==> src/rtl/cpu_types_pkg.sv <==
// Shared CPU control types: register/ALU encodings, the decoded control
// bundle carried down the pipeline, and the control-pipeline FSM states.
package cpu_types_pkg;

    typedef logic [4:0] regbits_t;

    typedef enum logic [3:0] {
        ALU_SLL, ALU_SRL, ALU_ADD, ALU_SUB, ALU_AND,
        ALU_OR, ALU_XOR, ALU_NOR, ALU_SLT, ALU_SLTU
    } aluop_t;

    typedef struct packed {
        logic [1:0] ALUSrc;
        aluop_t     ALUOp;
        logic [1:0] RegSel;
        logic       RegWr;
        regbits_t   RegDst;
        logic [1:0] PCSrc;
        logic       dREN;
        logic       dWEN;
        logic       ExtOp;
    } ctrl_bundle_t;

    // MEM and WB only need the fields still consumed downstream
    typedef struct packed {
        logic       dREN;
        logic       dWEN;
        logic       RegWr;
        logic [1:0] RegSel;
        regbits_t   RegDst;
    } mem_ctrl_t;

    typedef struct packed {
        logic       RegWr;
        logic [1:0] RegSel;
        regbits_t   RegDst;
    } wb_ctrl_t;

    localparam ctrl_bundle_t CTRL_BUBBLE = '0;
    localparam mem_ctrl_t    MEM_BUBBLE  = '0;
    localparam wb_ctrl_t     WB_BUBBLE   = '0;

    typedef enum logic [1:0] {RUN, MEM_WAIT, LU_STALL} cp_state_t;

endpackage

==> src/rtl/control_pipeline_if.sv <==
// Control-pipeline bundle: decoded ID controls and handshakes in, staged
// controls and PC/IF-ID steering out.
interface control_pipeline_if
    import cpu_types_pkg::*;
#(
    parameter int CNT_W = 16
);
    logic [1:0]       id_ALUSrc;
    aluop_t           id_ALUOp;
    logic [1:0]       id_RegSel;
    logic             id_RegWr;
    regbits_t         id_RegDst;
    logic [1:0]       id_PCSrc;
    logic             id_dREN;
    logic             id_dWEN;
    logic             id_ExtOp;
    regbits_t         id_rs;
    regbits_t         id_rt;
    logic             ihit;
    logic             dhit;
    logic             ex_taken;

    logic [1:0]       ex_ALUSrc;
    aluop_t           ex_ALUOp;
    logic [1:0]       ex_RegSel;
    logic             ex_RegWr;
    regbits_t         ex_RegDst;
    logic [1:0]       ex_PCSrc;
    logic             ex_dREN;
    logic             ex_dWEN;
    logic             ex_ExtOp;

    logic             mem_dREN;
    logic             mem_dWEN;
    logic             mem_RegWr;
    logic [1:0]       mem_RegSel;
    regbits_t         mem_RegDst;

    logic             wb_RegWr;
    logic [1:0]       wb_RegSel;
    regbits_t         wb_RegDst;

    logic             pc_en;
    logic             ifid_en;
    logic             ifid_flush;
    logic [CNT_W-1:0] stall_cnt;

    modport master (
        output id_ALUSrc, id_ALUOp, id_RegSel, id_RegWr, id_RegDst, id_PCSrc,
               id_dREN, id_dWEN, id_ExtOp, id_rs, id_rt, ihit, dhit, ex_taken,
        input  ex_ALUSrc, ex_ALUOp, ex_RegSel, ex_RegWr, ex_RegDst, ex_PCSrc,
               ex_dREN, ex_dWEN, ex_ExtOp,
               mem_dREN, mem_dWEN, mem_RegWr, mem_RegSel, mem_RegDst,
               wb_RegWr, wb_RegSel, wb_RegDst,
               pc_en, ifid_en, ifid_flush, stall_cnt
    );

    modport slave (
        input  id_ALUSrc, id_ALUOp, id_RegSel, id_RegWr, id_RegDst, id_PCSrc,
               id_dREN, id_dWEN, id_ExtOp, id_rs, id_rt, ihit, dhit, ex_taken,
        output ex_ALUSrc, ex_ALUOp, ex_RegSel, ex_RegWr, ex_RegDst, ex_PCSrc,
               ex_dREN, ex_dWEN, ex_ExtOp,
               mem_dREN, mem_dWEN, mem_RegWr, mem_RegSel, mem_RegDst,
               wb_RegWr, wb_RegSel, wb_RegDst,
               pc_en, ifid_en, ifid_flush, stall_cnt
    );
endinterface

==> src/rtl/control_pipeline_hazard_detect.sv <==
// Combinational hazard detection: load-use against the ID sources and
// taken control transfers resolved in EX.
module hazard_detect
    import cpu_types_pkg::*;
(
    input  logic       ex_dREN,
    input  logic       ex_RegWr,
    input  regbits_t   ex_RegDst,
    input  logic [1:0] ex_PCSrc,
    input  logic       ex_taken,
    input  regbits_t   id_rs,
    input  regbits_t   id_rt,
    output logic       load_use,
    output logic       taken
);
    // $0 is hardwired, so a load targeting it can never create a dependency
    assign load_use = ex_dREN & ex_RegWr & (ex_RegDst != '0) &
                      ((ex_RegDst == id_rs) | (ex_RegDst == id_rt));

    assign taken = (ex_PCSrc != 2'b00) & ex_taken;
endmodule

==> src/rtl/control_pipeline.sv <==
// Control side of the 5-stage pipeline: ID/EX, EX/MEM, MEM/WB control
// registers, stall/flush steering and a saturating stall-cycle counter.
module control_pipeline
    import cpu_types_pkg::*;
#(
    parameter int CNT_W = 16
)(
    input  logic             CLK,
    input  logic             nRST,
    control_pipeline_if.slave cp
);
    ctrl_bundle_t      id_b;
    ctrl_bundle_t      ex_p0;
    mem_ctrl_t         mem_p1;
    wb_ctrl_t          wb_p2;
    cp_state_t         state, state_n;
    logic [CNT_W-1:0]  stall_cnt;
    logic              load_use, taken, mem_busy;
    logic              adv, load_id, pc_en, ifid_en, ifid_flush;

    function automatic logic [CNT_W-1:0] sat_inc(input logic [CNT_W-1:0] v);
        return (&v) ? v : v + 1'b1;
    endfunction

    always_comb begin
        id_b        = CTRL_BUBBLE;
        id_b.ALUSrc = cp.id_ALUSrc;
        id_b.ALUOp  = cp.id_ALUOp;
        id_b.RegSel = cp.id_RegSel;
        id_b.RegWr  = cp.id_RegWr;
        id_b.RegDst = cp.id_RegDst;
        id_b.PCSrc  = cp.id_PCSrc;
        id_b.dREN   = cp.id_dREN;
        id_b.dWEN   = cp.id_dWEN;
        id_b.ExtOp  = cp.id_ExtOp;
    end

    assign mem_busy = (mem_p1.dREN | mem_p1.dWEN) & ~cp.dhit;

    hazard_detect u_hazard (
        .ex_dREN   (ex_p0.dREN),
        .ex_RegWr  (ex_p0.RegWr),
        .ex_RegDst (ex_p0.RegDst),
        .ex_PCSrc  (ex_p0.PCSrc),
        .ex_taken  (cp.ex_taken),
        .id_rs     (cp.id_rs),
        .id_rt     (cp.id_rt),
        .load_use  (load_use),
        .taken     (taken)
    );

    always_ff @(posedge CLK or negedge nRST) begin
        if (!nRST) state <= RUN;
        else       state <= state_n;
    end

    // Priority: memory wait > taken transfer > load-use > fetch miss > advance
    always_comb begin
        state_n    = state;
        pc_en      = 1'b0;
        ifid_en    = 1'b0;
        ifid_flush = 1'b0;
        adv        = 1'b0;
        load_id    = 1'b0;
        if (nRST) begin
            if (mem_busy) begin
                state_n = MEM_WAIT;
            end else begin
                adv     = 1'b1;
                state_n = RUN;
                if (taken) begin
                    pc_en      = 1'b1;
                    ifid_en    = 1'b1;
                    ifid_flush = 1'b1;
                end else if (load_use && state != LU_STALL) begin
                    state_n = LU_STALL;
                end else if (cp.ihit) begin
                    pc_en   = 1'b1;
                    ifid_en = 1'b1;
                    load_id = 1'b1;
                end
            end
        end
    end

    always_ff @(posedge CLK or negedge nRST) begin
        if (!nRST) begin
            ex_p0     <= CTRL_BUBBLE;
            mem_p1    <= MEM_BUBBLE;
            wb_p2     <= WB_BUBBLE;
            stall_cnt <= '0;
        end else begin
            if (adv) begin
                // ID -> EX
                ex_p0         <= load_id ? id_b : CTRL_BUBBLE;
                // EX -> MEM
                mem_p1.dREN   <= ex_p0.dREN;
                mem_p1.dWEN   <= ex_p0.dWEN;
                mem_p1.RegWr  <= ex_p0.RegWr;
                mem_p1.RegSel <= ex_p0.RegSel;
                mem_p1.RegDst <= ex_p0.RegDst;
                // MEM -> WB
                wb_p2.RegWr   <= mem_p1.RegWr;
                wb_p2.RegSel  <= mem_p1.RegSel;
                wb_p2.RegDst  <= mem_p1.RegDst;
            end
            if (!pc_en) stall_cnt <= sat_inc(stall_cnt);
        end
    end

    assign cp.ex_ALUSrc  = ex_p0.ALUSrc;
    assign cp.ex_ALUOp   = ex_p0.ALUOp;
    assign cp.ex_RegSel  = ex_p0.RegSel;
    assign cp.ex_RegWr   = ex_p0.RegWr;
    assign cp.ex_RegDst  = ex_p0.RegDst;
    assign cp.ex_PCSrc   = ex_p0.PCSrc;
    assign cp.ex_dREN    = ex_p0.dREN;
    assign cp.ex_dWEN    = ex_p0.dWEN;
    assign cp.ex_ExtOp   = ex_p0.ExtOp;

    assign cp.mem_dREN   = mem_p1.dREN;
    assign cp.mem_dWEN   = mem_p1.dWEN;
    assign cp.mem_RegWr  = mem_p1.RegWr;
    assign cp.mem_RegSel = mem_p1.RegSel;
    assign cp.mem_RegDst = mem_p1.RegDst;

    assign cp.wb_RegWr   = wb_p2.RegWr;
    assign cp.wb_RegSel  = wb_p2.RegSel;
    assign cp.wb_RegDst  = wb_p2.RegDst;

    assign cp.pc_en      = pc_en;
    assign cp.ifid_en    = ifid_en;
    assign cp.ifid_flush = ifid_flush;
    assign cp.stall_cnt  = stall_cnt;
endmodule

==> src/flat_wrapper.sv <==
// flat-port wrapper written by rule: the top's interface ports become plain ports
module control_pipeline_flat import cpu_types_pkg::*;
#(
    parameter int CNT_W = 16
)
  (CLK, nRST, cp_id_ALUSrc, cp_id_ALUOp, cp_id_RegSel, cp_id_RegWr, cp_id_RegDst, cp_id_PCSrc, cp_id_dREN, cp_id_dWEN, cp_id_ExtOp, cp_id_rs, cp_id_rt, cp_ihit, cp_dhit, cp_ex_taken, cp_ex_ALUSrc, cp_ex_ALUOp, cp_ex_RegSel, cp_ex_RegWr, cp_ex_RegDst, cp_ex_PCSrc, cp_ex_dREN, cp_ex_dWEN, cp_ex_ExtOp, cp_mem_dREN, cp_mem_dWEN, cp_mem_RegWr, cp_mem_RegSel, cp_mem_RegDst, cp_wb_RegWr, cp_wb_RegSel, cp_wb_RegDst, cp_pc_en, cp_ifid_en, cp_ifid_flush, cp_stall_cnt);
  control_pipeline_if #(.CNT_W(CNT_W)) cp_i ();
  input  logic CLK;
  input  logic nRST;
  input wire logic [$bits(cp_i.id_ALUSrc)-1:0] cp_id_ALUSrc;
  input wire logic [$bits(cp_i.id_ALUOp)-1:0] cp_id_ALUOp;
  input wire logic [$bits(cp_i.id_RegSel)-1:0] cp_id_RegSel;
  input wire logic [$bits(cp_i.id_RegWr)-1:0] cp_id_RegWr;
  input wire logic [$bits(cp_i.id_RegDst)-1:0] cp_id_RegDst;
  input wire logic [$bits(cp_i.id_PCSrc)-1:0] cp_id_PCSrc;
  input wire logic [$bits(cp_i.id_dREN)-1:0] cp_id_dREN;
  input wire logic [$bits(cp_i.id_dWEN)-1:0] cp_id_dWEN;
  input wire logic [$bits(cp_i.id_ExtOp)-1:0] cp_id_ExtOp;
  input wire logic [$bits(cp_i.id_rs)-1:0] cp_id_rs;
  input wire logic [$bits(cp_i.id_rt)-1:0] cp_id_rt;
  input wire logic [$bits(cp_i.ihit)-1:0] cp_ihit;
  input wire logic [$bits(cp_i.dhit)-1:0] cp_dhit;
  input wire logic [$bits(cp_i.ex_taken)-1:0] cp_ex_taken;
  output wire logic [$bits(cp_i.ex_ALUSrc)-1:0] cp_ex_ALUSrc;
  output wire logic [$bits(cp_i.ex_ALUOp)-1:0] cp_ex_ALUOp;
  output wire logic [$bits(cp_i.ex_RegSel)-1:0] cp_ex_RegSel;
  output wire logic [$bits(cp_i.ex_RegWr)-1:0] cp_ex_RegWr;
  output wire logic [$bits(cp_i.ex_RegDst)-1:0] cp_ex_RegDst;
  output wire logic [$bits(cp_i.ex_PCSrc)-1:0] cp_ex_PCSrc;
  output wire logic [$bits(cp_i.ex_dREN)-1:0] cp_ex_dREN;
  output wire logic [$bits(cp_i.ex_dWEN)-1:0] cp_ex_dWEN;
  output wire logic [$bits(cp_i.ex_ExtOp)-1:0] cp_ex_ExtOp;
  output wire logic [$bits(cp_i.mem_dREN)-1:0] cp_mem_dREN;
  output wire logic [$bits(cp_i.mem_dWEN)-1:0] cp_mem_dWEN;
  output wire logic [$bits(cp_i.mem_RegWr)-1:0] cp_mem_RegWr;
  output wire logic [$bits(cp_i.mem_RegSel)-1:0] cp_mem_RegSel;
  output wire logic [$bits(cp_i.mem_RegDst)-1:0] cp_mem_RegDst;
  output wire logic [$bits(cp_i.wb_RegWr)-1:0] cp_wb_RegWr;
  output wire logic [$bits(cp_i.wb_RegSel)-1:0] cp_wb_RegSel;
  output wire logic [$bits(cp_i.wb_RegDst)-1:0] cp_wb_RegDst;
  output wire logic [$bits(cp_i.pc_en)-1:0] cp_pc_en;
  output wire logic [$bits(cp_i.ifid_en)-1:0] cp_ifid_en;
  output wire logic [$bits(cp_i.ifid_flush)-1:0] cp_ifid_flush;
  output wire logic [$bits(cp_i.stall_cnt)-1:0] cp_stall_cnt;
  assign cp_i.id_ALUSrc = cp_id_ALUSrc;
  assign cp_i.id_ALUOp = cp_id_ALUOp;
  assign cp_i.id_RegSel = cp_id_RegSel;
  assign cp_i.id_RegWr = cp_id_RegWr;
  assign cp_i.id_RegDst = cp_id_RegDst;
  assign cp_i.id_PCSrc = cp_id_PCSrc;
  assign cp_i.id_dREN = cp_id_dREN;
  assign cp_i.id_dWEN = cp_id_dWEN;
  assign cp_i.id_ExtOp = cp_id_ExtOp;
  assign cp_i.id_rs = cp_id_rs;
  assign cp_i.id_rt = cp_id_rt;
  assign cp_i.ihit = cp_ihit;
  assign cp_i.dhit = cp_dhit;
  assign cp_i.ex_taken = cp_ex_taken;
  assign cp_ex_ALUSrc = cp_i.ex_ALUSrc;
  assign cp_ex_ALUOp = cp_i.ex_ALUOp;
  assign cp_ex_RegSel = cp_i.ex_RegSel;
  assign cp_ex_RegWr = cp_i.ex_RegWr;
  assign cp_ex_RegDst = cp_i.ex_RegDst;
  assign cp_ex_PCSrc = cp_i.ex_PCSrc;
  assign cp_ex_dREN = cp_i.ex_dREN;
  assign cp_ex_dWEN = cp_i.ex_dWEN;
  assign cp_ex_ExtOp = cp_i.ex_ExtOp;
  assign cp_mem_dREN = cp_i.mem_dREN;
  assign cp_mem_dWEN = cp_i.mem_dWEN;
  assign cp_mem_RegWr = cp_i.mem_RegWr;
  assign cp_mem_RegSel = cp_i.mem_RegSel;
  assign cp_mem_RegDst = cp_i.mem_RegDst;
  assign cp_wb_RegWr = cp_i.wb_RegWr;
  assign cp_wb_RegSel = cp_i.wb_RegSel;
  assign cp_wb_RegDst = cp_i.wb_RegDst;
  assign cp_pc_en = cp_i.pc_en;
  assign cp_ifid_en = cp_i.ifid_en;
  assign cp_ifid_flush = cp_i.ifid_flush;
  assign cp_stall_cnt = cp_i.stall_cnt;
  control_pipeline #(.CNT_W(CNT_W)) u_core (.CLK(CLK), .nRST(nRST), .cp(cp_i));
endmodule
==> config.mk <==
export PLATFORM = ihp-sg13g2
export DESIGN_NAME = control_pipeline_flat
export DESIGN_NICKNAME = d
export VERILOG_FILES = /design/src/rtl/cpu_types_pkg.sv /design/src/rtl/control_pipeline_if.sv /design/src/rtl/control_pipeline_hazard_detect.sv /design/src/rtl/control_pipeline.sv /design/src/flat_wrapper.sv
export SDC_FILE = /design/constraint.sdc
export NUM_CORES = 1
export LEC_CHECK = 0
export BUFFER_PORTS_ARGS = -buffer_cell sg13g2_buf_2
export CAP_MARGIN = 30
export CORE_AREA = 18 18 150 153
export DETAILED_ROUTE_END_ITERATION = 7
export DIE_AREA = 0 0 168 171
export GPL_TIMING_DRIVEN = 0
export SYNTH_ARGS = -nofsm -noshare
export SYNTH_HDL_FRONTEND = slang
export SYNTH_SLANG_ARGS = --single-unit
==> constraint.sdc <==
create_clock -name CLK -period 1.7 [get_ports CLK]
set_clock_uncertainty 0.2 [all_clocks]
set_input_delay 0.255 -clock CLK [delete_from_list [all_inputs] [get_ports CLK]]
set_output_delay 0.255 -clock CLK [all_outputs]
set_load 0.02 [all_outputs]
# After elaboration in Yosys (flattened, before gate mapping)
# Cells that the tools add are included.
# Widths: inputs -> output; s select.
totals:
  ff_bits: 55
  in_bits: 34
  output_inout_bits: 56
  wordCells: 55
classes:
  addsub: 1
  eq_ne: 3
  n_mux: 17
  n_bitwise: 10
  reduce_logical: 5
ops:
  columns: ["op", "count"]
  rows:
  - ["$mux 19", 1]
  - ["$add 16x1->16 const B", 1]
  - ["$reduce_and 16->1", 1]
  - ["$mux 1", 13]
  - ["$eq 5x5->1", 2]
  - ["$mux 2", 3]
  - ["$and 1x1->1", 5]
  - ["$reduce_bool 5->1", 1]
  - ["$not 1->1", 3]
  - ["$ne 2x2->1 const B", 1]
  - ["$or 1x1->1", 2]
  - ["$reduce_and 2->1", 1]
  - ["$reduce_bool 2->1", 1]
  - ["$logic_and 1x1->1", 1]

# Depth between registers and ports, before layout
# Gate-level depths: netlist of the first run.
logic_depth:
  word_depth: 10
  ltp_mapped: 9

# Cells and area by module
# Synthesis of the first run repeated with hierarchy kept, for this count alone.
hier_totals:
  cells_unflattened: 211
  hier_area_um2: 4397.4
by_module_without_submodules:
  columns: ["module", "instances", "cells_per_inst", "area_per_inst_um2", "seq_area_each_um2"]
  rows:
  - ["control_pipeline", 1, 191, 4148.8, 2694.4]
  - ["hazard_detect", 1, 20, 248.6, 0.0]

# Worst setup path before layout of the first run
# OpenSTA, ideal clock, no wires.
synth_path:
  path_kind: "register to register"
  from: "register u_core.stall_cnt[0] (netlist: u_core.cp.stall_cnt[0])"
  to: "register u_core.stall_cnt[9] (netlist: u_core.cp.stall_cnt[9])"
  arrival_ns: 1.268
  required_ns: 1.372
  path_slack_ns: 0.104
  stages_incl_launch_ff: 8
  path_buffers: 1
  period_less_slack_ns: 1.596
  cell_sequence: "dfrbpq_1 and4_2 and4_2 and4_2 nand4_1 buf_4 nand4_1 xnor2_1"
synth_between:
  elab_chain_len: 3
  elab_cells_between_ends: 4
synth_lines:
  columns: ["element", "line_no", "text"]
  rows:
  - ["start, declared", "control_pipeline.sv:17", "logic [CNT_W-1:0] stall_cnt;"]
  - ["start signal, assigned", "control_pipeline.sv:107", "if (!pc_en) stall_cnt <= sat_inc(stall_cnt);"]
  - ["branches (longest 3 deep; another with $add 16x1->16)", null, null]
# Several ways; the timed one is not identified.
# A chain may end at the register's enable or synchronous reset.

# Final worst setup path of the first run
layout_path:
  from: "register u_core.ex_p0 (netlist bit u_core.cp.ex_RegDst[0])"
  to: "output cp_pc_en"
layout_between:
  elab_chain_len: 8
  elab_cells_between_ends: 11
layout_lines:
  columns: ["element", "line_no", "text"]
  rows:
  - ["start, declared", "control_pipeline.sv:13", "ctrl_bundle_t ex_p0;"]
  - ["start signal, assigned", "control_pipeline.sv:95", "ex_p0 <= load_id ? id_b : CTRL_BUBBLE;"]
  - ["$eq 5x5->1 or $reduce_bool 5->1 (tied branches)", "control_pipeline_hazard_detect.sv:18, control_pipeline_hazard_detect.sv:17", null]
  - ["$or 1x1->1 or $and 1x1->1 (tied branches)", "control_pipeline_hazard_detect.sv:18, control_pipeline_hazard_detect.sv:17", null]
  - ["$and 1x1->1 (*)", "control_pipeline_hazard_detect.sv:17", "assign load_use = ex_dREN & ex_RegWr & (ex_RegDst != '0) &"]
  - ["$logic_and 1x1->1 (*)", "control_pipeline.sv:75", "end else if (load_use && state != LU_STALL) begin"]
  - ["$mux 1 (*)", "control_pipeline.sv:75", null]
  - ["$mux 1 (*)", "control_pipeline.sv:71", "if (taken) begin"]
  - ["$mux 1 (*)", "control_pipeline.sv:66", "if (mem_busy) begin"]
  - ["$mux 1 (*)", "control_pipeline.sv:65", "if (nRST) begin"]
  - ["end, declared", "flat_wrapper.sv:41", "output wire logic [$bits(cp_i.pc_en)-1:0] cp_pc_en;"]
# Mark *: on every way between the ends. The rest lies on a longest branch, timed or not.

==> qor_table.md, run 1 <==
| Item | Value |
|---|---|
| Number of fill cells | 1,128 |
| Number of H-tree branching levels | 3 |
| Die Wd | 168 um |
| Metal3 routed WL | 4414 um |
| Worst ir drop on vdd | 4.375 mV |
| Crit path setup slack, layout | -0.07155 ns |
| Number of DRC markers in iteration 0 | 46 |
| TritonCTS Sinks | 55 |
| Critical-path maximum fanout | 6 |
| Cell count after synthesis | 224 |
| Worst flop-to-flop path endpoint | u_core.cp.stall_cnt[9] |
| Wire length on Metal4 | 99 um |
| Area fraction of the dominant cell type after synthesis | 0.6099 |
| Max Fclk | 0.5645 GHz |
| Synthesized net count | 258 |
| Library cell occupying the most area in the post-synthesis netlist | sg13g2_dfrbpq_1 |
| Total number of vias | 2,030 |
| Areal power density over the cells | 637.2 mW/mm^2 |
| Starting utilization of the core area | 0.2539 |
| Grt ovf | 0 |
| Worst-path clk slew | 0.05 ns |
| Final Util | 0.3557 |
| First-pass GRT wire length | 15,540 um |
| Maximum number of buffers from clock root to sink | 2 |
| Clock Latency Late Sink | 0.24 ns |
| Length of routed wiring on Metal2 | 5805 um |
| Worst slew pin tran | 0.2480 ns |
| Number of diodes added for antenna fixing | 0 |
| Core Area | 0.01740 mm^2 |
| Finished Layout Cells | 383 |
| RSZ-0062 raised after global routing | true |
| Max-fanout violation count | 0 |
| Total routing resource utilization after global routing | 0.04959 |
| Number of placed instances, taps included | 331 |
| Minimum clock period | 1.772 ns |
| Clock root cell | sg13g2_buf_4 |
| Ratio of final minimum period to clock period | 1.042 |
| Chip Height | 171 um |
| Number of endpoints failing setup at the final stage | 2 |
| Number of endpoints with negative hold slack in the final report | 0 |
| Slack of the worst reg-to-reg path | 0.05 ns |
| CP endpoint kind | primary output |
| Maxcap violations | 0 |
| Number of global-route vias before repair | 2,179 |
| Critical path start-end classification | reg -> out |
| Worst flop-to-flop path startpoint | u_core.cp.ex_RegDst[0] |
| Post-layout nets | 418 |
| Top area cells in the synthesized netlist | sg13g2_dfrbpq_1 61%, sg13g2_mux2_1 8.2%, sg13g2_o21ai_1 5.5% |
| Number of nets with antenna violations after routing | 0 |
| Area added between synthesis and finish | 40.08% |
| Mean routed wirelength per cell | 26.94 um |
| P_leak | 740.1 nW |
| CP startpoint | u_core.cp.ex_RegDst[0] |
| Post-Syn Area | 0.004418 mm^2 |
| Total count of max-transition violations in the final report | 0 |
| Pre-Repair DR Iteration Count | 4 |
| Number of register bits inferred by synthesis | 55 |
| Total Neg Setup Slack | -0.09940 ns |
| R2R depth | 11 |
| Failing checks | setup timing |
| Mean Syn Cell Area | 19.72 um^2 |
| I/O pins | 90 |
| Seq/Total Area, Yosys | 0.6099 |
| Hold Crit Class | reg -> reg |
| Number of buffers created by CTS | 9 |
| Number of buffers added on ports | 89 |
| Instance count along the most critical hold path | 2 |
| Remaining design rule violation count | 0 |
| Initial antenna violation count | 0 |
| Outcome | complete, but fails checks |
| Last element of the critical path | cp_pc_en |
| TritonCTS clock tree | done |
| Vias per Instance | 5.300 |
| Aggregate routed wire length | 10,320 um |
| Relative slew margins | 0.9011 |
| Count of warnings emitted by yosys | 1 |
| Die Footprint | 0.02873 mm^2 |
| CP Launch Type | register |
| Number of tap cells inserted | 0 |
| Final HPWL DP | 7840 um |
| Fraction of final layout cells sized beyond drive strength 1 | 0.3394 |
| Pin count of the biggest net entering global routing | 9 |
| Number of different library cells in the post-synthesis netlist | 23 |
| Worst EP required | 1.24 ns |
| Number of rows created at floorplan | 35 |
| RePlAce Congestion | 0.5373 |
| Data arrival, critical path | 1.32 ns |
| Synth Flop Type | sg13g2_dfrbpq_1 |
kinds of logic (layout without fill, tap and decap cells):
| kind of cell | Yosys count | count (layout) | share of synthesized area |
|---|---|---|---|
| and+or+nand+nor | 59 | 59 | 0.1195 |
| xor gates and xnor gates | 21 | 21 | 0.06899 |
| DFF | 55 | 55 | 0.6099 |
| buffers and inverters | 38 | 197 | 0.05421 |
| AOI/OAI and AO/OA | 31 | 31 | 0.06529 |
| muxes | 20 | 20 | 0.08214 |
per-stage QoR:
step / power [W] / instance area [um^2] / worst slack, ns / hold slack, ns
6_report: 0.003943 / 6189 / -0.07155 / 0.09163
3_5_place_dp: 0.003354 / 5356 / -0.7602 / 0.07770
4_1_cts: 0.003940 / 6040 / -0.1794 / 0.09165
3_3_place_gp: 0.003307 / 5225 / -0.5476 / 0.07224
2_1_floorplan: 0.002902 / 4418 / 0.1037 / 0.06707
5_1_grt: 0.004138 / 6189 / -0.2272 / 0.1105
worst min path at each step:
stage	from	to	slack [ns]
3_3_place_gp	u_core.cp.ex_ALUOp[1]	u_core.cp.ex_ALUOp[1]	0.07
6_report	u_core.cp.ex_ALUOp[0]	u_core.cp.ex_ALUOp[0]	0.09
3_5_place_dp	u_core.cp.ex_ALUOp[0]	u_core.cp.ex_ALUOp[0]	0.08
5_1_grt	u_core.cp.ex_ALUOp[0]	u_core.cp.ex_ALUOp[0]	0.11
4_1_cts	u_core.cp.ex_ALUOp[0]	u_core.cp.ex_ALUOp[0]	0.09
2_1_floorplan	u_core.state[1]	u_core.state[1]	0.07
per-layer routing:
| metal | GRT usage | vias up | part of all wire |
|---|---|---|---|
| Metal1 | - | 1106 | - |
| Metal2 | 0.1310 | 905 | 0.56 |
| Metal3 | 0.07480 | 19 | 0.43 |
| Metal4 | 0 | 0 | 0.0096 |
| Metal5 | 0 | - | 0 |
registers in the layout (all words and copies together), names as in the netlist, 2 cells and up:
name,count
u_core.cp.ex_ALUOp,4
u_core.cp.ex_ALUSrc,2
u_core.cp.ex_PCSrc,2
u_core.cp.ex_RegDst,5
u_core.cp.ex_RegSel,2
u_core.cp.mem_RegDst,5
u_core.cp.mem_RegSel,2
u_core.cp.stall_cnt,16
u_core.cp.wb_RegDst,5
u_core.cp.wb_RegSel,2
u_core.state,2
layout by cell type, fill, tap and decap left out:
cell type / n
sg13g2_a21oi_1: 2
sg13g2_a221oi_1: 1
sg13g2_a22oi_1: 1
sg13g2_and2_1: 2
sg13g2_and3_1: 2
sg13g2_and4_2: 3
sg13g2_buf_1: 34
sg13g2_buf_16: 1
sg13g2_buf_2: 96
sg13g2_buf_4: 11
sg13g2_buf_8: 8
sg13g2_dfrbpq_1: 46
sg13g2_dfrbpq_2: 9
sg13g2_dlygate4sd3_1: 19
sg13g2_inv_1: 27
sg13g2_inv_8: 1
sg13g2_mux2_1: 20
sg13g2_nand2_1: 26
sg13g2_nand2b_1: 2
sg13g2_nand3_1: 7
sg13g2_nand4_1: 9
sg13g2_nor2_1: 4
sg13g2_nor2b_1: 1
sg13g2_nor3_1: 1
sg13g2_nor3_2: 1
sg13g2_nor4_1: 1
sg13g2_o21ai_1: 27
sg13g2_xnor2_1: 11
sg13g2_xor2_1: 10
Yosys cell counts (2+ instances only):
cell type,n
sg13g2_nand2_1,26
sg13g2_buf_2,3
sg13g2_o21ai_1,27
sg13g2_buf_1,7
sg13g2_nand2b_1,2
sg13g2_xor2_1,10
sg13g2_mux2_1,20
sg13g2_and3_1,2
sg13g2_nand3_1,7
sg13g2_xnor2_1,11
sg13g2_a21oi_1,2
sg13g2_inv_1,27
sg13g2_and4_2,3
sg13g2_nand4_1,9
sg13g2_nor3_1,2
sg13g2_nor2_1,4
sg13g2_and2_1,2
sg13g2_dfrbpq_1,55
power by group:
part | internal [W] | total (W) | switching, W
clock | 0.000198 | 0.000479 | 0.000281
sequential | 0.00223 | 0.00239 | 0.000162
combinational | 0.000530 | 0.00107 | 0.000544
total | 0.00296 | 0.00394 | 0.000987
area by class of cell:
type                       instances  area (um^2)  share of cell area
timing repair buffer             149         1550              0.2504
clock inverter                     1        5.443           0.0008795
clock buffer                       9        130.6             0.02111
buffer                            11        141.5             0.02287
inverter                          27        159.7             0.02580
sequential                        55         2711              0.4380
multi-input combinational        131         1491              0.2410
timing repair:
item                                    CTS  global route
setup buffers                             8            18
hold endpoints to repair                 19             0
pin swaps                                 5            10
hold buffers                             19             0
endpoints found under the setup margin   51            25
resized for setup                        33            14
worst max-delay path: stages (launching register included):
cell and delay (ns):
sg13g2_dfrbpq_2 0.22, sg13g2_buf_2 0.09, sg13g2_xor2_1 0.10, sg13g2_nor2_1 0.07, sg13g2_a22oi_1 0.11, sg13g2_o21ai_1 0.14
sg13g2_buf_2 0.12, sg13g2_buf_8 0.08, sg13g2_inv_8 0.02, sg13g2_buf_8 0.07, sg13g2_buf_16 0.07
Power figures use the tool's default switching activity.
==> run 2: changes to the inputs <==
Settings changed: BUFFER_PORTS_ARGS -buffer_cell sg13g2_buf_2 to not set, DONT_BUFFER_PORTS set to 1.
==> run 2 against run 1 <==
The flow finishes with violations (fanout limit, setup timing); combinational power is 48% lower; setup slack worse by 0.11 ns; largest cell class unchanged; critical path depth decreased by 1; highest routed layer unchanged; total power decreased by 6.4%; flip-flop and latch count unchanged; critical endpoint unchanged; sequential share of layout area rose by 6.4 points; final cell count decreased by 25%; via count shrank 12%; die area unchanged.
==> qor_table.md, run 2 (synthesis results as in run 1) <==
| Item | Value |
|---|---|
| Maxcap violations | 0 |
| Pre-Repair DR Iteration Count | 4 |
| Relative slew margins | 0.8365 |
| Number of flip-flops in the largest register | 16 |
| Net Sw Power | 0.0009350 W |
| I/O pins | 90 |
| Worst slew pin tran | 0.4099 ns |
| RePlAce Congestion | 0.5434 |
| Die Footprint | 0.02873 mm^2 |
| TritonCTS Sinks | 55 |
| Crit path setup slack, layout | -0.1772 ns |
| Clock root cell | sg13g2_buf_4 |
| Worst ir drop on vdd | 5.932 mV |
| Pin count of the biggest net entering global routing | 59 |
| Total routing resource utilization after global routing | 0.04781 |
| Area added between synthesis and finish | 22.30% |
| Maximum number of buffers from clock root to sink | 2 |
| Number of placed instances, taps included | 232 |
| Combinational group share of total power | 0.151 |
| Final HPWL DP | 6946 um |
| Number of global-route vias before repair | 1,885 |
| Worst EP required | 1.24 ns |
| Number of diodes added for antenna fixing | 0 |
| Number of nets with antenna violations after routing | 0 |
| Number of tap cells inserted | 0 |
| Fraction of final layout cells sized beyond drive strength 1 | 0.1503 |
| First-pass GRT wire length | 14,620 um |
| Clock Latency Late Sink | 0.25 ns |
| Critical-path maximum fanout | 6 |
| Ratio of final minimum period to clock period | 1.104 |
| Data arrival, critical path | 1.42 ns |
| Mean routed wirelength per cell | 34.91 um |
| Number of rows created at floorplan | 35 |
| Relative contribution of the clock network to total power | 0.132 |
| Minimum clock period | 1.877 ns |
| Number of buffers added on ports | 0 |
| Largest reg by FF count | u_core.cp.stall_cnt |
| Total count of max-transition violations in the final report | 0 |
| Internal power consumption | 0.002756 W |
| Most frequent standard cell in the layout excluding fill and tap cells | sg13g2_dfrbpq_1 |
| Failing checks | fanout limit, setup timing |
| Areal power density over the cells | 683.3 mW/mm^2 |
| Post-layout power | 0.003692 W |
| Number of endpoints failing setup at the final stage | 14 |
| Number of H-tree branching levels | 3 |
| CP Launch Type | register |
| Most frequent cells in the layout | 45 x sg13g2_dfrbpq_1, 27 x sg13g2_o21ai_1, 27 x sg13g2_inv_1, 26 x sg13g2_nand2_1, 25 x sg13g2_buf_1 |
| Number of buffers created by CTS | 9 |
| Hold Crit Class | reg -> reg |
| Slack of the worst reg-to-reg path | -0.11 ns |
| Share of total power consumed by net switching | 0.2533 |
| Max-fanout violation count | 2 |
| CP endpoint kind | primary output |
| Die Wd | 168 um |
| Total number of vias | 1,785 |
| Remaining design rule violation count | 0 |
| Aggregate routed wire length | 9985 um |
| Number of fill cells | 1,135 |
| Core Area | 0.01740 mm^2 |
| TritonCTS clock tree | done |
| Chip Height | 171 um |
| Critical path start-end classification | reg -> out |
| Relative contribution of sequential cells to total power | 0.717 |
| Number of endpoints with negative hold slack in the final report | 0 |
| RSZ-0062 raised after global routing | true |
| Vias per Instance | 6.241 |
| Starting utilization of the core area | 0.2539 |
| Grt ovf | 0 |
| Number of DRC markers in iteration 0 | 37 |
| Post-layout nets | 321 |
| Worst-path clk slew | 0.05 ns |
| Finished Layout Cells | 286 |
| Outcome | complete, but fails checks |
| Initial antenna violation count | 0 |
| Max Fclk | 0.5327 GHz |
| P_leak | 783.2 nW |
[run 2: cell count changes in the layout (fill, tap and decap cells not counted)]
cell,before,now
sg13g2_buf_2,96,7
sg13g2_buf_1,34,25
sg13g2_buf_8,8,4
sg13g2_buf_16,1,4
sg13g2_dlygate4sd3_1,19,21
sg13g2_dfrbpq_1,46,45
sg13g2_dfrbpq_2,9,10
sg13g2_nor2_1,4,3
sg13g2_nor2_2,0,1
sg13g2_nor3_1,1,0
sg13g2_nor3_2,1,2
[run 2: cell type report]
cell class,instances,area (um^2),area share
clock buffers,9,130.6,0.02418
clock inverters,1,5.443,0.001007
inverters,27,159.7,0.02955
plain buffers,11,161.5,0.02989
flip-flops and latches,55,2713,0.5020
multi-input cells,131,1502,0.2780
repair buffers,52,731.2,0.1353
[run 2: layer usage]
layer   global-route usage  wire length [um]  vias to the layer above
Metal2              0.1267              5539                      834
Metal3             0.07178              4293                       33
Metal1                   -                 -                      918
Metal4                   0               151                        0
Metal5                   0                 0                        -
[run 2: through the flow]
| stage | util | instance area [um^2] | hold slack, ns | setup slack [ns] | setup TNS, ns |
|---|---|---|---|---|---|
| global placement | 0.2539 | 4418 | 0.08011 | -0.2134 | -1.224 |
| detailed placement | 0.2572 | 4476 | 0.09187 | -0.4279 | -6.087 |
| CTS | 0.2999 | 5218 | -0.08477 | -0.1774 | -0.7549 |
| floorplan | - | 4418 | 0.06707 | 0.1037 | 0 |
| finish | 0.3105 | 5403 | 0.1021 | -0.1772 | -0.9493 |
| global route | 0.3105 | 5403 | 0.1060 | -0.2993 | -3.017 |
[run 2: path summary, 6_finish.rpt]
kind                                   startpoint                       to  cells past startpoint
max in group asynchronous                    nRST  u_core.cp.stall_cnt[14]                      2
min                               u_core.state[1]          u_core.state[1]                      2
max reg2reg                u_core.cp.ex_RegDst[4]   u_core.cp.stall_cnt[6]                     10
max                        u_core.cp.ex_RegDst[4]                 cp_pc_en                      9
min in group asynchronous                    nRST   u_core.cp.stall_cnt[1]                      1
min reg2reg                       u_core.state[1]          u_core.state[1]                      2
[run 2: repair_timing]
item                                    in CTS  in global routing
setup buffers                               18                  5
endpoints found under the setup margin      31                 28
hold buffers                                20                  2
gates resized for setup                     30                 12
endpoints found under the hold margin       75                 46
pin swaps                                   10                  6
[run 2: critical path, cell delays in order (launching register included)]
cell	delay, ns
sg13g2_dfrbpq_2	0.28
sg13g2_nor4_1	0.08
sg13g2_a221oi_1	0.21
sg13g2_nand2_1	0.10
sg13g2_o21ai_1	0.14
sg13g2_buf_2	0.12
sg13g2_buf_8	0.08
sg13g2_buf_16	0.07
sg13g2_inv_8	0.03
sg13g2_buf_8	0.07
[run 2: power groups by stage]
stage	clock (W)	sequential (W)	combinational (W)
after floorplan	0	0.00257	0.000334
after global placement	0	0.00267	0.000385
after detailed placement	0	0.00268	0.000416
after CTS	0.000512	0.00266	0.000510
after global routing	0.000555	0.00269	0.000619
final	0.000486	0.00265	0.000559
==> run 3: changes to the inputs <==
Settings changed: PLACE_DENSITY set to 0.52, SKIP_LAST_GASP set to 1, SYNTH_HIERARCHICAL set to 1.
==> run 3 against run 2 <==
The run still ends with fanout limit, setup timing unresolved; final cell count decreased by 7.3%; worst hold slack got worse by 0.028 ns; first-iteration DRC count increased by 8.1%; combinational power decreased by 1%; die area unchanged; critical path type is now reg -> reg; critical endpoint is now u_core/cp.stall_cnt[10].
==> qor_table.md, run 3 <==
| Item | Value |
|---|---|
| Ratio of final minimum period to clock period | 1.139 |
| Number of endpoints with negative hold slack in the final report | 0 |
| Worst-path clk slew | 0.06 ns |
| Synthesized net count | 245 |
| Number of nets with antenna violations after routing | 0 |
| Chip Height | 171 um |
| Number of flip-flops in the largest register | 16 |
| Register area | 0.002707 mm^2 |
| Slack of the worst reg-to-reg path | -0.24 ns |
| Share of total power consumed by net switching | 0.2608 |
| Number of different library cells in the post-synthesis netlist | 28 |
| Post-layout nets | 294 |
| Maxcap violations | 0 |
| TritonCTS Sinks | 55 |
| Number of global-route vias before repair | 1,831 |
| Worst ir drop on vdd | 5.143 mV |
| Total routing resource utilization after global routing | 0.04788 |
| Final HPWL DP | 7178 um |
| Aggregate routed wire length | 10,070 um |
| Pre-Repair DR Iteration Count | 4 |
| Number of DRC markers in iteration 0 | 40 |
| Critical path start-end classification | reg -> reg |
| Area added between synthesis and finish | 19.06% |
| Cell Area, Placed | 0.004447 mm^2 |
| RSZ-0062 raised after global routing | true |
| Max Fclk | 0.5164 GHz |
| Commonest cells in the synthesized netlist | 55 x sg13g2_dfrbpq_1, 30 x sg13g2_inv_1, 22 x sg13g2_mux2_1 |
| Synth Flop Type | sg13g2_dfrbpq_1 |
| Dominant cell by count in the synthesized netlist | sg13g2_dfrbpq_1 |
| Remaining design rule violation count | 0 |
| Total number of vias | 1,655 |
| Combinational group share of total power | 0.145 |
| Top area cells in the synthesized netlist | sg13g2_dfrbpq_1 61%, sg13g2_mux2_1 9.1%, sg13g2_a22oi_1 4.7% |
| Area fraction of the dominant cell type after synthesis | 0.6127 |
| Worst-path cell with the longest stage delay | sg13g2_dfrbpq_2 |
| Number of tap cells inserted | 0 |
| Hold Crit Class | in -> reg |
| Grt ovf | 0 |
| Seq/Total Area, Yosys | 0.6127 |
| Instance count along the most critical hold path | 4 |
| Number of register bits inferred by synthesis | 55 |
| Mean routed wirelength per cell | 38.02 um |
| Final Util | 0.3009 |
| Starting utilization of the core area | 0.2528 |
| First-pass GRT wire length | 14,640 um |
| Number of diodes added for antenna fixing | 0 |
| Failing checks | fanout limit, setup timing |
| CP Launch Type | register |
| Finished Layout Cells | 265 |
| Initial antenna violation count | 0 |
| Multi-input gate area | 0.001506 mm^2 |
| Chain of cells forming the critical path | xor2_1, nor3_2, nand3_1, a21oi_2, nand2b_1, nand3_1, buf_2, a221oi_1, buf_2, nand4_1, xnor2_1 |
| Post-Syn Area | 0.004398 mm^2 |
| Number of buffers added on ports | 0 |
| Internal power consumption | 0.002819 W |
| Clock root cell | sg13g2_buf_4 |
| Critical-path maximum fanout | 6 |
| Minimum clock period | 1.937 ns |
| Hold worst-path end | u_core/state[1] |
| Data arrival, critical path | 1.85 ns |
| Relative slew margins | 0.8368 |
| P_leak | 788.8 nW |
| Post-layout power | 0.003815 W |
| Number of H-tree branching levels | 3 |
| Largest reg by FF count | u_core/cp.stall_cnt |
| Net Sw Power | 0.0009948 W |
| Vias per Instance | 6.245 |
| I/O pins | 90 |
| Worst flop-to-flop path startpoint | u_core/cp.ex_RegDst[2] |
| Core Area | 0.01740 mm^2 |
| Number of fill cells | 1,153 |
| Die Footprint | 0.02873 mm^2 |
| Worst flop-to-flop path endpoint | u_core/cp.stall_cnt[10] |
| Count of warnings emitted by yosys | 5 |
| Areal power density over the cells | 728.5 mW/mm^2 |
| Number of buffers created by CTS | 9 |
| Fraction of final layout cells sized beyond drive strength 1 | 0.1698 |
| Worst EP required | 1.62 ns |
| R2R depth | 11 |
| Clock Latency Late Sink | 0.24 ns |
| Hold_sp | nRST |
| Number of placed instances, taps included | 217 |
| TritonCTS clock tree | done |
| Most frequent cells in the layout | 48 x sg13g2_dfrbpq_1, 30 x sg13g2_inv_1, 22 x sg13g2_mux2_1, 20 x sg13g2_dlygate4sd3_1, 19 x sg13g2_a22oi_1 |
| Maximum number of buffers from clock root to sink | 2 |
| Relative contribution of the clock network to total power | 0.141 |
| Post-placement worst setup slack | -0.4750 ns |
| Worst slew pin tran | 0.4092 ns |
| Relative contribution of sequential cells to total power | 0.714 |
| Total count of max-transition violations in the final report | 0 |
| Number of rows created at floorplan | 35 |
| CP endpoint kind | register |
| Most frequent standard cell in the layout excluding fill and tap cells | sg13g2_dfrbpq_1 |
| Cell count after synthesis | 211 |
| Final Instance Area | 0.005236 mm^2 |
| Number of endpoints failing setup at the final stage | 17 |
| Stage delay of the slowest cell on the critical path | 0.26 ns |
| Max-fanout violation count | 1 |
| RePlAce Congestion | 0.5245 |
| Outcome | complete, but fails checks |
| Mean Syn Cell Area | 20.84 um^2 |
| Crit path setup slack, layout | -0.2366 ns |
| Die Wd | 168 um |
| Pin count of the biggest net entering global routing | 59 |
| Library cell occupying the most area in the post-synthesis netlist | sg13g2_dfrbpq_1 |
run 3: changes by cell type after synthesis, sizes merged, moves of 3 or more:
| cell | change |
|---|---|
| buf | -4 |
| nand2 | -19 |
| inv | +3 |
| a21oi | +5 |
| a22oi | +18 |
| nand4 | -6 |
| o21ai | -23 |
| nand3 | +6 |
run 3: cells by family after synthesis:
kind of cell | count (synthesis) | share of synthesized area
AO/OA/AOI/OAI | 33 | 0.07988
AND/OR/NAND/NOR | 46 | 0.1044
XOR/XNOR | 18 | 0.05942
buffers and inverters | 37 | 0.05281
flip-flops | 55 | 0.6127
multiplexers | 22 | 0.09077
run 3: metrics by stage:
| step | hold slack [ns] | setup TNS [ns] |
|---|---|---|
| 6_report | 0.07435 | -2.256 |
| 5_1_grt | 0.07515 | -5.053 |
| 4_1_cts | -0.08339 | -3.493 |
| 3_5_place_dp | 0.09952 | -12.01 |
| 3_3_place_gp | 0.09202 | -8.282 |
| 2_1_floorplan | 0.07930 | 0 |
run 3: power groups by stage:
stage	clock [W]	combinational (W)	sequential (W)
floorplan	0	0.000364	0.00264
global placement	0	0.000417	0.00276
detailed placement	0	0.000439	0.00277
CTS	0.000570	0.000501	0.00274
global route	0.000616	0.000612	0.00278
finish	0.000538	0.000553	0.00272
run 3: timing repair:
| action | in CTS | in global routing |
|---|---|---|
| endpoints found under the setup margin | 44 | 44 |
| gates resized for setup | 22 | 13 |
| pin swaps | 8 | 15 |
| hold buffers | 19 | 2 |
| endpoints found under the hold margin | 75 | 56 |
| setup buffers | 10 | 5 |
run 3: worst max path at each step:
stage,start,to,slack [ns],cells after the start
6_report,u_core/cp.ex_RegDst[2],u_core/cp.stall_cnt[10],-0.24,11
5_1_grt,u_core/cp.ex_RegDst[2],u_core/cp.stall_cnt[8],-0.37,12
4_1_cts,u_core/cp.ex_RegDst[2],u_core/cp.stall_cnt[10],-0.29,11
3_5_place_dp,u_core/cp.ex_RegDst[3],u_core/cp.ex_ALUOp[2],-0.48,11
3_3_place_gp,u_core/cp.ex_RegDst[3],u_core/cp.stall_cnt[10],-0.38,10
2_1_floorplan,u_core/cp.ex_RegDst[3],u_core/cp.stall_cnt[10],0.001,10
run 3: per-layer routing:
| layer | global-route usage | vias to the layer above | routed length, um |
|---|---|---|---|
| Metal3 | 0.07903 | 2 | 4635 |
| Metal1 | - | 872 | - |
| Metal4 | 0 | 0 | 3 |
| Metal2 | 0.1173 | 781 | 5435 |
| Metal5 | 0 | - | 0 |
run 3: layout make-up:
| cell class | count | share of cell area |
|---|---|---|
| Inverter | 30 | 0.03222 |
| Multi-Input combinational cell | 119 | 0.2876 |
| Buffer | 7 | 0.01698 |
| Sequential cell | 55 | 0.5170 |
| Clock inverter | 1 | 0.001040 |
| Clock buffer | 15 | 0.03326 |
| Timing Repair Buffer | 38 | 0.1119 |
run 3: critical path, delay by kind of cell (launching register included):
family	cells	cell delay, ns
AND/OR/NAND/NOR	5	0.61
XOR/XNOR	2	0.25
flip-flops	1	0.26
buffers and inverters	2	0.28
AO/OA/AOI/OAI	2	0.24
